===== src/rtl/countdown_timer.sv =====
// Loadable down-counting timer with one-shot and periodic modes plus pause/resume.
// Latency: start at edge N shows count=R and busy=1 after that edge. With en held
// high in one-shot mode, done pulses for the one cycle after edge N+R.
// Backpressure: none. The en input gates each decrement, and stop freezes the count in HOLD.
module countdown_timer #(
    parameter int COUNT_WIDTH = 8
) (
    input  logic                   clk,
    input  logic                   rst,
    input  logic                   en,
    input  logic                   load,
    input  logic [COUNT_WIDTH-1:0] load_val,
    input  logic                   mode,
    input  logic                   start,
    input  logic                   stop,
    input  logic                   clear,
    output logic [COUNT_WIDTH-1:0] count,
    output logic                   busy,
    output logic                   running,
    output logic                   done
);

    typedef enum logic [1:0] {
        IDLE = 2'd0,
        RUN  = 2'd1,
        HOLD = 2'd2
    } state_t;

    localparam logic [COUNT_WIDTH-1:0] ZERO = '0;
    localparam logic [COUNT_WIDTH-1:0] ONE  = {{(COUNT_WIDTH-1){1'b0}}, 1'b1};

    state_t                 state;
    logic [COUNT_WIDTH-1:0] reload;
    logic [COUNT_WIDTH-1:0] eff_reload;

    // A load in the same cycle as a start or expiry takes effect at once.
    assign eff_reload = load ? load_val : reload;

    // Timer FSM. All outputs are registered alongside the state.
    always_ff @(posedge clk or posedge rst) begin
        if (rst) begin
            state   <= IDLE;
            count   <= ZERO;
            reload  <= ZERO;
            busy    <= 1'b0;
            running <= 1'b0;
            done    <= 1'b0;
        end else begin
            done <= 1'b0;
            if (load) begin
                reload <= load_val;
            end

            if (clear) begin
                // Abort. The reload register is kept so that a later start reuses it.
                state   <= IDLE;
                count   <= ZERO;
                busy    <= 1'b0;
                running <= 1'b0;
            end else begin
                case (state)
                    IDLE: begin
                        if (start) begin
                            if (eff_reload != ZERO) begin
                                state   <= RUN;
                                count   <= eff_reload;
                                busy    <= 1'b1;
                                running <= 1'b1;
                            end else begin
                                // A zero-length timer expires immediately.
                                count <= ZERO;
                                done  <= 1'b1;
                            end
                        end
                    end

                    RUN: begin
                        if (stop) begin
                            state   <= HOLD;
                            running <= 1'b0;
                        end else if (start) begin
                            // A restart wins over an expiry on the same cycle, and no done pulse is produced.
                            if (eff_reload != ZERO) begin
                                count <= eff_reload;
                            end else begin
                                state   <= IDLE;
                                count   <= ZERO;
                                busy    <= 1'b0;
                                running <= 1'b0;
                            end
                        end else if (en) begin
                            if (count > ONE) begin
                                count <= count - ONE;
                            end else begin
                                done <= 1'b1;
                                if (mode && (eff_reload != ZERO)) begin
                                    count <= eff_reload;
                                end else begin
                                    state   <= IDLE;
                                    count   <= ZERO;
                                    busy    <= 1'b0;
                                    running <= 1'b0;
                                end
                            end
                        end
                    end

                    HOLD: begin
                        // Resume leaves the count unchanged. A simultaneous stop keeps the timer paused.
                        if (start && !stop) begin
                            state   <= RUN;
                            running <= 1'b1;
                        end
                    end

                    default: begin
                        state   <= IDLE;
                        count   <= ZERO;
                        busy    <= 1'b0;
                        running <= 1'b0;
                    end
                endcase
            end
        end
    end

endmodule


===== config.mk =====
export PLATFORM = ihp-sg13g2
export DESIGN_NAME = countdown_timer
export DESIGN_NICKNAME = d
export VERILOG_FILES = /design/src/rtl/countdown_timer.sv
export SDC_FILE = /design/constraint.sdc
export NUM_CORES = 1
export LEC_CHECK = 0
export BUFFER_PORTS_ARGS = -buffer_cell sg13g2_buf_4
export CAP_MARGIN = 20
export CORE_MARGIN = 20
export CORE_UTILIZATION = 40
export CTS_BUF_LIST = sg13g2_buf_16
export DETAILED_ROUTE_END_ITERATION = 10
export SYNTH_ARGS = -nofsm -noshare
export SYNTH_HDL_FRONTEND = slang
export SYNTH_SLANG_ARGS = --single-unit

===== constraint.sdc =====
create_clock -name clk -period 2 [get_ports clk]
set_clock_uncertainty 0.15 [all_clocks]
set_input_delay 0.2 -clock clk [delete_from_list [all_inputs] [get_ports clk]]
set_output_delay 0.2 -clock clk [all_outputs]
set_load 0.1 [all_outputs]

**Word-level counts from Yosys, hierarchy flattened**

Index checks and enable logic that the tools add are counted.
Widths: inputs -> output; s select.

- Add/subtract/negate cells: 1
- $mul: 0
- Div/mod/pow operators: 0
- Magnitude comparators: 1
- Eq/ne operators: 15
- Shifts and indexed selects: 0
- Muxes and demuxes: 43
- Bitwise gates (word level): 0
- Reductions and logical operators: 8

Operator list:

| cell | count |
|---|---|
| $mux 8 | 9 |
| $pmux 8 s3 | 1 |
| $mux 2 | 10 |
| $ne 5x5->1 const B | 4 |
| $mux 1 | 19 |
| $ne 4x4->1 const B | 4 |
| $ne 3x3->1 const B | 4 |
| $gt 8x1->1 const B | 1 |
| $reduce_and 8->1 | 1 |
| $reduce_bool 8->1 | 1 |
| $sub 8x1->8 const B | 1 |
| $reduce_and 7->1 | 1 |
| $pmux 1 s3 | 2 |
| $pmux 2 s3 | 1 |
| $reduce_and 4->1 | 1 |
| $eq 2x1->1 const B | 1 |
| $eq 2x2->1 const B | 1 |
| $logic_and 1x1->1 | 2 |
| $logic_not 2->1 | 1 |
| $ne 2x2->1 const B | 1 |
| $pmux 1 s2 | 1 |
| $logic_not 1->1 | 1 |

- Flip-flop bits (word level): 21
- Bits in latches: 0
- Bits in writable memories: 0
- Bits in read-only memories: 0
- Input bits: 16
- Output and inout port bits: 11
- Word-level logic and storage cells: 74
- Memories: 0

**Depth between registers and ports, before layout**

Gate-level depths: netlist of run 1.

- Word-level depth: 10
- Gate-level depth with buffers: 8
- Gate-level depth less buffers: 6

**Least setup slack after synthesis of run 1**

OpenSTA, ideal clock, no wires.

- Path kind: reg2reg
- Start point: register state[0]
- End point: register count[3]
- Arrival time: 1.241 ns
- Required time: 1.722 ns
- Setup slack: 0.481 ns
- Cell stages (with the launch flop): 8
- Buffers on the path: 1
- Path through: dfrbpq_1 > buf_8 > nand2b_2 > nor3_2 > nand2_2 > nor2b_1 > a22oi_1 > o21ai_1

- Longest elaborated chain between the ends: 3

Ends and longest elaborated chain:

| item | RTL line | text |
|---|---|---|
| start, declared | 32 | `state_t state;` |
| start signal, assigned | 42 | `state <= IDLE;` |
| start signal, assigned | 56 | `state <= IDLE;` |
| start signal, assigned | 65 | `state <= RUN;` |
| $eq 2x1->1, or another cell as far along | 61 | `case (state)` |
| $ne 4x4->1 (no line), or another cell as far along | -- |  |
| $reduce_and 4->1 (no line) / $mux 8 (equally long branches) | -- |  |
| end signal, assigned | 66 | `count <= eff_reload;` |
| end signal, assigned | 84 | `count <= eff_reload;` |
| end signal, assigned | 93 | `count <= count - ONE;` |
| end, declared | 17 | `output logic [COUNT_WIDTH-1:0] count,` |

Parallel ways exist; a longest one is shown, timed or not.
A chain may end at the register's enable or synchronous reset.

**Worst setup path in the final report of run 1**

- Start point: register count[4]
- End point: register count[0]

- Longest elaborated chain between the ends: 7

Ends and longest elaborated chain:

| item | RTL line | text |
|---|---|---|
| $gt 8x1->1 | 92 | `if (count > ONE) begin` |
| $mux 8 | 92 |  |
| $mux 8 | 91 | `end else if (en) begin` |
| $mux 8 | 81 | `end else if (start) begin` |
| $mux 8 | 78 | `if (stop) begin` |
| $pmux 8 s3 | 61 |  |
| $mux 8 | 54 | `if (clear) begin` |

Every way passes these cells. The select of a mux whose other input is x is not followed.

==> impl_results.html, run 1 <==
<table>
<tr><th>Metric</th><th>Value</th></tr>
<tr><th colspan="2">STA</th></tr>
<tr><td>Worst slew pin tran</td><td>around 0.33 ns</td></tr>
<tr><td>Headroom to the max-slew limit</td><td>~87%</td></tr>
<tr><td>Final setup violation count</td><td>0</td></tr>
<tr><td>Final Slew Violations</td><td>0</td></tr>
<tr><td>Shortest clock period the worst path allows after layout</td><td>1.44 ns</td></tr>
<tr><td>Unrepaired setup endpoints after global routing</td><td>no</td></tr>
<tr><td>Hold violation count in the final report</td><td>0</td></tr>
<tr><td>FMAX</td><td>696 MHz</td></tr>
<tr><td>Max-fanout violation count</td><td>0</td></tr>
<tr><td>Post-Route Setup TNS</td><td>0 ns</td></tr>
<tr><td>Worst hold margin</td><td>a little under 0.08 ns</td></tr>
<tr><td>Post-route clock period utilization</td><td>around 72%</td></tr>
<tr><th colspan="2">Setup path</th></tr>
<tr><td>Data required time of the worst path</td><td>between 1.5 and 2 ns</td></tr>
<tr><td>Worst Path Buf+Inv</td><td>0</td></tr>
<tr><td>Critical Path Max Stage Delay</td><td>0.30 ns</td></tr>
<tr><td>Cell Chain, Critical Path</td><td>nor4_2 -&gt; and2_2 -&gt; nand2_2 -&gt; o21ai_1 -&gt; nand4_1 -&gt; o21ai_1</td></tr>
<tr><td>Cell with the largest stage delay on the worst path</td><td>sg13g2_nand4_1</td></tr>
<tr><td>Library cell appearing most often on the critical path</td><td>sg13g2_o21ai_1</td></tr>
<tr><td>Biggest fanout along the worst timing path</td><td>7</td></tr>
<tr><td>Arrival time of data at the critical path endpoint</td><td>roughly 1.3 ns</td></tr>
<tr><td>Type of the worst setup path</td><td>reg -&gt; reg</td></tr>
<tr><td>Category of the worst setup path capture point</td><td>register</td></tr>
<tr><td>Startpoint Class</td><td>register</td></tr>
<tr><td>Cell family with most CP delay</td><td>simple AND/OR/NAND/NOR gates</td></tr>
<tr><th colspan="2">Synthesis</th></tr>
<tr><td>Gate count after technology mapping</td><td>roughly 150</td></tr>
<tr><td>Main area contributors after synthesis</td><td>sg13g2_dfrbpq_1, sg13g2_o21ai_1, sg13g2_a21oi_1</td></tr>
<tr><td>Area fraction of the dominant cell type after synthesis</td><td>a little over two fifths</td></tr>
<tr><td>Syn_nets</td><td>161</td></tr>
<tr><td>Post-Synthesis Cell Area</td><td>2290 um2</td></tr>
<tr><td>Count leader, synth</td><td>sg13g2_o21ai_1</td></tr>
<tr><td>Most used standard cells in the synthesized netlist</td><td>sg13g2_o21ai_1, sg13g2_dfrbpq_1, sg13g2_inv_1, sg13g2_a21oi_1</td></tr>
<tr><td>Cell accounting for the most synthesized area</td><td>sg13g2_dfrbpq_1</td></tr>
<tr><td>Post-synthesis cell type count</td><td>32</td></tr>
<tr><td>Count of yosys warnings during synthesis</td><td>1</td></tr>
<tr><td>Synthesized area per cell</td><td>~16 um2</td></tr>
<tr><td>Main flop type after synthesis</td><td>sg13g2_dfrbpq_1</td></tr>
<tr><td>Register bit total from synthesis</td><td>20</td></tr>
<tr><td>Portion of the post-synthesis area used by sequential elements</td><td>a little over two fifths</td></tr>
<tr><th colspan="2">Global routing</th></tr>
<tr><td>First-pass GRT wire length</td><td>~7000 um</td></tr>
<tr><td>Maximum number of pins on one net before global-route repair</td><td>9</td></tr>
<tr><td>Number of global-route vias before repair</td><td>between 1,000 and 1,500</td></tr>
<tr><td>Overall overflow remaining after global route</td><td>0</td></tr>
<tr><td>Antenna violations before repair</td><td>0</td></tr>
<tr><td>Overall Global Routing Usage</td><td>under 10%</td></tr>
<tr><th colspan="2">CTS</th></tr>
<tr><td>Post-CTS Setup Repair Bufs</td><td>0</td></tr>
<tr><td>Maximum clock path buffer count</td><td>2</td></tr>
<tr><td>Clock tree root driver cell</td><td>sg13g2_buf_16</td></tr>
<tr><td>H-tree levels</td><td>2</td></tr>
<tr><td>Clock transition at the registers of the reported paths</td><td>~0.020 ns</td></tr>
<tr><td>Clock tree from TritonCTS</td><td>built</td></tr>
<tr><td>Inserted Clock Buffers</td><td>5</td></tr>
<tr><td>Resized cells post-CTS</td><td>0</td></tr>
<tr><td>Clock Latency Late Sink</td><td>0.13 ns</td></tr>
<tr><td>Hold-fix buffers at CTS</td><td>0</td></tr>
<tr><td>Number of sinks handled by clock tree synthesis</td><td>20</td></tr>
<tr><th colspan="2">Floorplanning</th></tr>
<tr><td>Overall die height</td><td>between 100 and 150 um</td></tr>
<tr><td>Floorplan die area</td><td>between 10,000 and 15,000 um2</td></tr>
<tr><td>Initial core utilization</td><td>between 40% and 50%</td></tr>
<tr><td>Total number of placement rows</td><td>19</td></tr>
<tr><td>Core region area</td><td>approximately 5400 um2</td></tr>
<tr><td>Number of tap instances</td><td>0</td></tr>
<tr><td>Ports placed on the boundary</td><td>27</td></tr>
<tr><td>Die width</td><td>~120 um</td></tr>
<tr><th colspan="2">Power and ir drop</th></tr>
<tr><td>Leakage power</td><td>183 nW</td></tr>
<tr><td>Worst vdd rail ir drop</td><td>between 0.002 and 0.0025 V</td></tr>
<tr><td>P per Cell Area</td><td>about 520 nW/um2</td></tr>
<tr><th colspan="2">Place</th></tr>
<tr><td>Last weighted congestion value of the routability-driven placer</td><td>between 0.4 and 0.5</td></tr>
<tr><td>HPWL after DPL</td><td>around 3600 um</td></tr>
<tr><td>Number of placed instances, taps included</td><td>173</td></tr>
<tr><td>Total of buffers placed on input and output ports</td><td>26</td></tr>
<tr><th colspan="2">Routing</th></tr>
<tr><td>Post-detailed-routing wire length</td><td>between 4000 and 5000 um</td></tr>
<tr><td>Via/cell ratio</td><td>about 6.2</td></tr>
<tr><td>Detail-routed net length per standard cell</td><td>23.7 um</td></tr>
<tr><td>Router iterations before antenna repair</td><td>4</td></tr>
<tr><td>Number of nets still failing antenna checks after routing</td><td>0</td></tr>
<tr><td>Total via count in the routed design</td><td>roughly 1,100</td></tr>
<tr><td>Drt initial violations</td><td>120</td></tr>
<tr><td>DRC</td><td>0</td></tr>
<tr><th colspan="2">Final layout</th></tr>
<tr><td>Layout Nets</td><td>between 150 and 200</td></tr>
<tr><td>Non-filler cells in the finished layout</td><td>roughly 180</td></tr>
<tr><td>Diode count</td><td>0</td></tr>
<tr><td>Ratio of cells with drive above 1 in the final layout</td><td>a little over a quarter</td></tr>
<tr><td>Area Overhead vs Synth</td><td>21.9%</td></tr>
<tr><th colspan="2">Flow run</th></tr>
<tr><td>Max-capacitance violation count</td><td>0</td></tr>
<tr><th colspan="2">Worst hold path</th></tr>
<tr><td>Class of the tightest hold or removal check</td><td>in -&gt; reg</td></tr>
<tr><th colspan="2">Status</th></tr>
<tr><td>Result of the run</td><td>completed</td></tr>
</table>
==> flip-flops by register name, summed over array words and instances (netlist names) <==
| name | cells |
|---|---|
| count | 8 |
| reload | 8 |
| state | 2 |
| busy | 1 |
| done | 1 |
==> metrics by stage <==
stage          cell area [um2]  setup WS, ns  utilization [%]  total power, mW
3_5_place_dp              2560         0.440             47.4            0.983
4_1_cts                   2790         0.555             51.6             1.47
5_1_grt                   2790         0.394             51.6             1.51
2_1_floorplan             2290         0.481                -            0.899
3_3_place_gp              2560         0.494             47.4            0.977
6_report                  2790         0.564             51.6             1.46
==> metal layers <==
metal   global-route usage (%)  routed length [um]  vias to the layer above
Metal1                       -                   -                      588
Metal2                    11.9                2180                      488
Metal3                    7.29                1890                       24
Metal4                       0                 144                        0
Metal5                       0                   0                        -
==> final cells by class <==
type / count / area, um2
Sequential cell: 20 / 980
Timing Repair Buffer: 34 / 435
Clock buffer: 5 / 227
Fill cell: 319 / 2620
Multi-Input combinational cell: 105 / 1070
Inverter: 14 / 76.2
==> power by group <==
part | total, mW | switching, mW | internal, mW
clock | 0.485 | 0.122 | 0.363
sequential | 0.635 | 0.0348 | 0.600
combinational | 0.343 | 0.225 | 0.118
total | 1.46 | 0.381 | 1.08
==> worst paths after layout <==
check                                          start                    to  slack (ns)  cells after the start
worst max register to register  count[4]$_DFFE_PP0P_  count[0]$_DFFE_PP0P_        0.56                      6
worst max-delay path            count[4]$_DFFE_PP0P_  count[0]$_DFFE_PP0P_        0.56                      6
max in group asynchronous                        rst  count[1]$_DFFE_PP0P_        1.14                      3
worst min register to register  count[7]$_DFFE_PP0P_  count[7]$_DFFE_PP0P_        0.17                      2
min in group asynchronous                        rst  state[0]$_DFFE_PP0P_        0.30                      2
worst min-delay path                           clear        done$_DFF_PP0_        0.08                      2
==> cell families (layout without fill, tap and decap cells) <==
kind of cell              count (synthesis)  after routing  synth area share (%)
AOI/OAI and AO/OA                        47             47                  20.5
and+or+nand+nor                          55             55                  24.1
xor gates and xnor gates                  1              1                 0.634
DFF                                      20             20                  42.8
buffers and inverters                    20             53                  10.4
muxes                                     2              2                  1.58
==> placed cells by master, fill, tap and decap left out, types with 2 or more instances in the layout <==
cell,count
sg13g2_a21o_1,2
sg13g2_a21oi_1,12
sg13g2_a21oi_2,4
sg13g2_a22oi_1,5
sg13g2_buf_1,8
sg13g2_buf_16,5
sg13g2_buf_4,26
sg13g2_dfrbpq_1,20
sg13g2_inv_1,14
sg13g2_mux2_1,2
sg13g2_nand2_1,7
sg13g2_nand2_2,4
sg13g2_nand3_1,2
sg13g2_nor2_1,9
sg13g2_nor2b_1,9
sg13g2_nor2b_2,3
sg13g2_nor3_1,6
sg13g2_nor3_2,2
sg13g2_nor4_1,3
sg13g2_nor4_2,2
sg13g2_o21ai_1,23
Note: power is estimated with default switching activity, not from simulation.
==> run 2: changes to the inputs <==
clock period = 1.4 ns   (was 2 ns; I/O delays follow)
==> run 2 against run 1 <==
  * Combinational power up 47%
  * Flip-flop and latch count unchanged
  * Register-to-register slack worse by 0.49 ns
  * Global-route usage up 0.083 points
  * Highest routed layer is now Metal5
  * Count of clock-buffer cells in the layout unchanged
  * Via count up 1.5%
  * First-iteration DRC count down 45%
==> impl_results.html, run 2 (synthesis results as in run 1) <==
<table>
<tr><th>Metric</th><th>Value</th></tr>
<tr><th colspan="2">Routing</th></tr>
<tr><td>Metal3 wire length</td><td>roughly 2100 um</td></tr>
<tr><td>Post-detailed-routing wire length</td><td>4400 um</td></tr>
<tr><td>Routed wire length on Metal4</td><td>27 um</td></tr>
<tr><td>Routed length on Metal2</td><td>between 2000 and 2500 um</td></tr>
<tr><td>Total via count in the routed design</td><td>around 1,100</td></tr>
<tr><td>DRC</td><td>0</td></tr>
<tr><td>Drt initial violations</td><td>66</td></tr>
<tr><td>Number of nets still failing antenna checks after routing</td><td>0</td></tr>
<tr><td>Router iterations before antenna repair</td><td>4</td></tr>
<tr><td>Via/cell ratio</td><td>~6.0</td></tr>
<tr><td>Detail-routed net length per standard cell</td><td>about 24 um</td></tr>
<tr><th colspan="2">CTS</th></tr>
<tr><td>Clock tree from TritonCTS</td><td>built</td></tr>
<tr><td>Number of sinks handled by clock tree synthesis</td><td>20</td></tr>
<tr><td>Resized cells post-CTS</td><td>0</td></tr>
<tr><td>Post-CTS Setup Repair Bufs</td><td>0</td></tr>
<tr><td>Clock Latency Late Sink</td><td>0.13 ns</td></tr>
<tr><td>Maximum clock path buffer count</td><td>2</td></tr>
<tr><td>H-tree levels</td><td>2</td></tr>
<tr><td>Clock tree root driver cell</td><td>sg13g2_buf_16</td></tr>
<tr><td>Clock transition at the registers of the reported paths</td><td>roughly 0.020 ns</td></tr>
<tr><td>Inserted Clock Buffers</td><td>5</td></tr>
<tr><td>Hold-fix buffers at CTS</td><td>0</td></tr>
<tr><th colspan="2">Final layout</th></tr>
<tr><td>Most common cell after layout, fill and taps aside</td><td>sg13g2_buf_4</td></tr>
<tr><td>Top library cells by usage in the layout, fill and taps aside</td><td>sg13g2_buf_4, sg13g2_o21ai_1, sg13g2_inv_1</td></tr>
<tr><td>Ratio of cells with drive above 1 in the final layout</td><td>slightly above 30%</td></tr>
<tr><td>Diode count</td><td>0</td></tr>
<tr><td>Area Overhead vs Synth</td><td>25.3%</td></tr>
<tr><td># fillers</td><td>slightly above 300</td></tr>
<tr><td>Largest registers in the final layout</td><td>count x8, reload x8, state x2</td></tr>
<tr><td>Layout Nets</td><td>roughly 200</td></tr>
<tr><th colspan="2">STA</th></tr>
<tr><td>Unrepaired setup endpoints after global routing</td><td>no</td></tr>
<tr><td>Headroom to the max-slew limit</td><td>90.3%</td></tr>
<tr><td>Post-Route Setup TNS</td><td>0 ns</td></tr>
<tr><td>Final setup violation count</td><td>0</td></tr>
<tr><td>Hold violation count in the final report</td><td>0</td></tr>
<tr><td>Final Slew Violations</td><td>0</td></tr>
<tr><td>Post-route clock period utilization</td><td>a little over nine tenths</td></tr>
<tr><td>Worst slew pin tran</td><td>0.242 ns</td></tr>
<tr><td>Shortest clock period the worst path allows after layout</td><td>around 1.3 ns</td></tr>
<tr><td>Final worst setup slack</td><td>a little under 0.08 ns</td></tr>
<tr><td>FMAX</td><td>~760 MHz</td></tr>
<tr><td>Max-fanout violation count</td><td>0</td></tr>
<tr><td>Worst hold margin</td><td>0.0147 ns</td></tr>
<tr><th colspan="2">Worst hold path</th></tr>
<tr><td>Class of the tightest hold or removal check</td><td>in -&gt; reg</td></tr>
<tr><td>Hold Path Origin</td><td>clear</td></tr>
<tr><th colspan="2">Setup path</th></tr>
<tr><td>Arrival time of data at the critical path endpoint</td><td>between 1 and 1.5 ns</td></tr>
<tr><td>Reg-to-reg critical path startpoint</td><td>state[1]$_DFFE_PP0P_</td></tr>
<tr><td>Startpoint Class</td><td>register</td></tr>
<tr><td>Category of the worst setup path capture point</td><td>register</td></tr>
<tr><td>Type of the worst setup path</td><td>reg -&gt; reg</td></tr>
<tr><td>Data required time of the worst path</td><td>approximately 1.3 ns</td></tr>
<tr><td>Biggest fanout along the worst timing path</td><td>6</td></tr>
<tr><td>Crit path launch</td><td>state[1]$_DFFE_PP0P_</td></tr>
<tr><th colspan="2">Floorplanning</th></tr>
<tr><td>Number of tap instances</td><td>0</td></tr>
<tr><td>Total number of placement rows</td><td>19</td></tr>
<tr><td>Floorplan die area</td><td>between 10,000 and 15,000 um2</td></tr>
<tr><td>Ports placed on the boundary</td><td>27</td></tr>
<tr><td>Core region area</td><td>about 5400 um2</td></tr>
<tr><td>Overall die height</td><td>~120 um</td></tr>
<tr><td>Initial core utilization</td><td>roughly 42%</td></tr>
<tr><td>Die width</td><td>around 120 um</td></tr>
<tr><th colspan="2">Status</th></tr>
<tr><td>Result of the run</td><td>completed</td></tr>
<tr><th colspan="2">Power and ir drop</th></tr>
<tr><td>Final Total Pwr</td><td>approximately 2.1 mW</td></tr>
<tr><td>P per Cell Area</td><td>743 nW/um2</td></tr>
<tr><td>Worst vdd rail ir drop</td><td>around 0.020 V</td></tr>
<tr><td>Leakage power</td><td>between 150 and 200 nW</td></tr>
<tr><th colspan="2">Place</th></tr>
<tr><td>HPWL after DPL</td><td>about 3500 um</td></tr>
<tr><td>Setup slack after placement</td><td>about 0.072 ns</td></tr>
<tr><td>Total of buffers placed on input and output ports</td><td>26</td></tr>
<tr><td>Last weighted congestion value of the routability-driven placer</td><td>around 0.51</td></tr>
<tr><th colspan="2">Global routing</th></tr>
<tr><td>Maximum number of pins on one net before global-route repair</td><td>9</td></tr>
<tr><td>First-pass GRT wire length</td><td>slightly above 7000 um</td></tr>
<tr><td>Number of global-route vias before repair</td><td>between 1,000 and 1,500</td></tr>
<tr><td>Overall Global Routing Usage</td><td>4.74%</td></tr>
<tr><td>Antenna violations before repair</td><td>0</td></tr>
<tr><td>Overall overflow remaining after global route</td><td>0</td></tr>
<tr><th colspan="2">Flow run</th></tr>
<tr><td>Max-capacitance violation count</td><td>0</td></tr>
</table>
[run 2: changes by cell type in the layout (fill, tap and decap cells not counted)]
cell,delta
sg13g2_inv_1,+3
sg13g2_buf_2,+2
sg13g2_dfrbpq_2,+8
sg13g2_dfrbpq_1,-8
sg13g2_buf_1,+4
[run 2: layout make-up]
cell class,count,area [um2],share of cell area [%]
clock inverters,3,16.3,0.569
repair buffers,40,483,16.8
multi-input cells,105,1070,37.4
flip-flops and latches,20,994,34.7
inverters,14,76.2,2.66
clock buffers,5,227,7.91
[run 2: where the power goes]
group          switching [mW]  internal [mW]  total [mW]
logic                   0.326          0.178       0.503
clock network           0.185          0.526       0.711
registers              0.0514          0.866       0.918
total                   0.562           1.57        2.13
[run 2: per-stage QoR]
step / instances / instance area [um2] / utilization (%)
detailed placement: 179 / 2620 / 48.4
global placement: 179 / 2620 / 48.4
CTS: 187 / 2860 / 52.9
global route: 187 / 2870 / 53.0
floorplan: 145 / 2300 / -
finish: 187 / 2870 / 53.0
[run 2: layer usage]
layer   track usage [%]  up-vias  share of wire (%)
Metal1                -      602                  -
Metal5                0        -               0.32
Metal2             11.5      504                 52
Metal3             7.87        9                 47
Metal4                0        2               0.61
[run 2: path summary, 6_finish.rpt]
check / endpoint / slack (ns) / depth (start not counted)
max reg2reg: count[3]$_DFFE_PP0P_ / 0.08 / 6
min in group asynchronous: reload[3]$_DFF_PP0_ / 0.16 / 2
max in group asynchronous: done$_DFF_PP0_ / 0.64 / 3
min: state[1]$_DFFE_PP0P_ / 0.01 / 2
min reg2reg: count[7]$_DFFE_PP0P_ / 0.16 / 2
max: count[3]$_DFFE_PP0P_ / 0.08 / 6
[run 2: critical path, cell delays in order (launching register included)]
cell and delay, ns:
sg13g2_dfrbpq_1 0.21, sg13g2_nand2b_2 0.16, sg13g2_nor3_2 0.12, sg13g2_nand2_2 0.13, sg13g2_nor2b_1 0.23, sg13g2_a22oi_1 0.14, sg13g2_o21ai_1 0.05
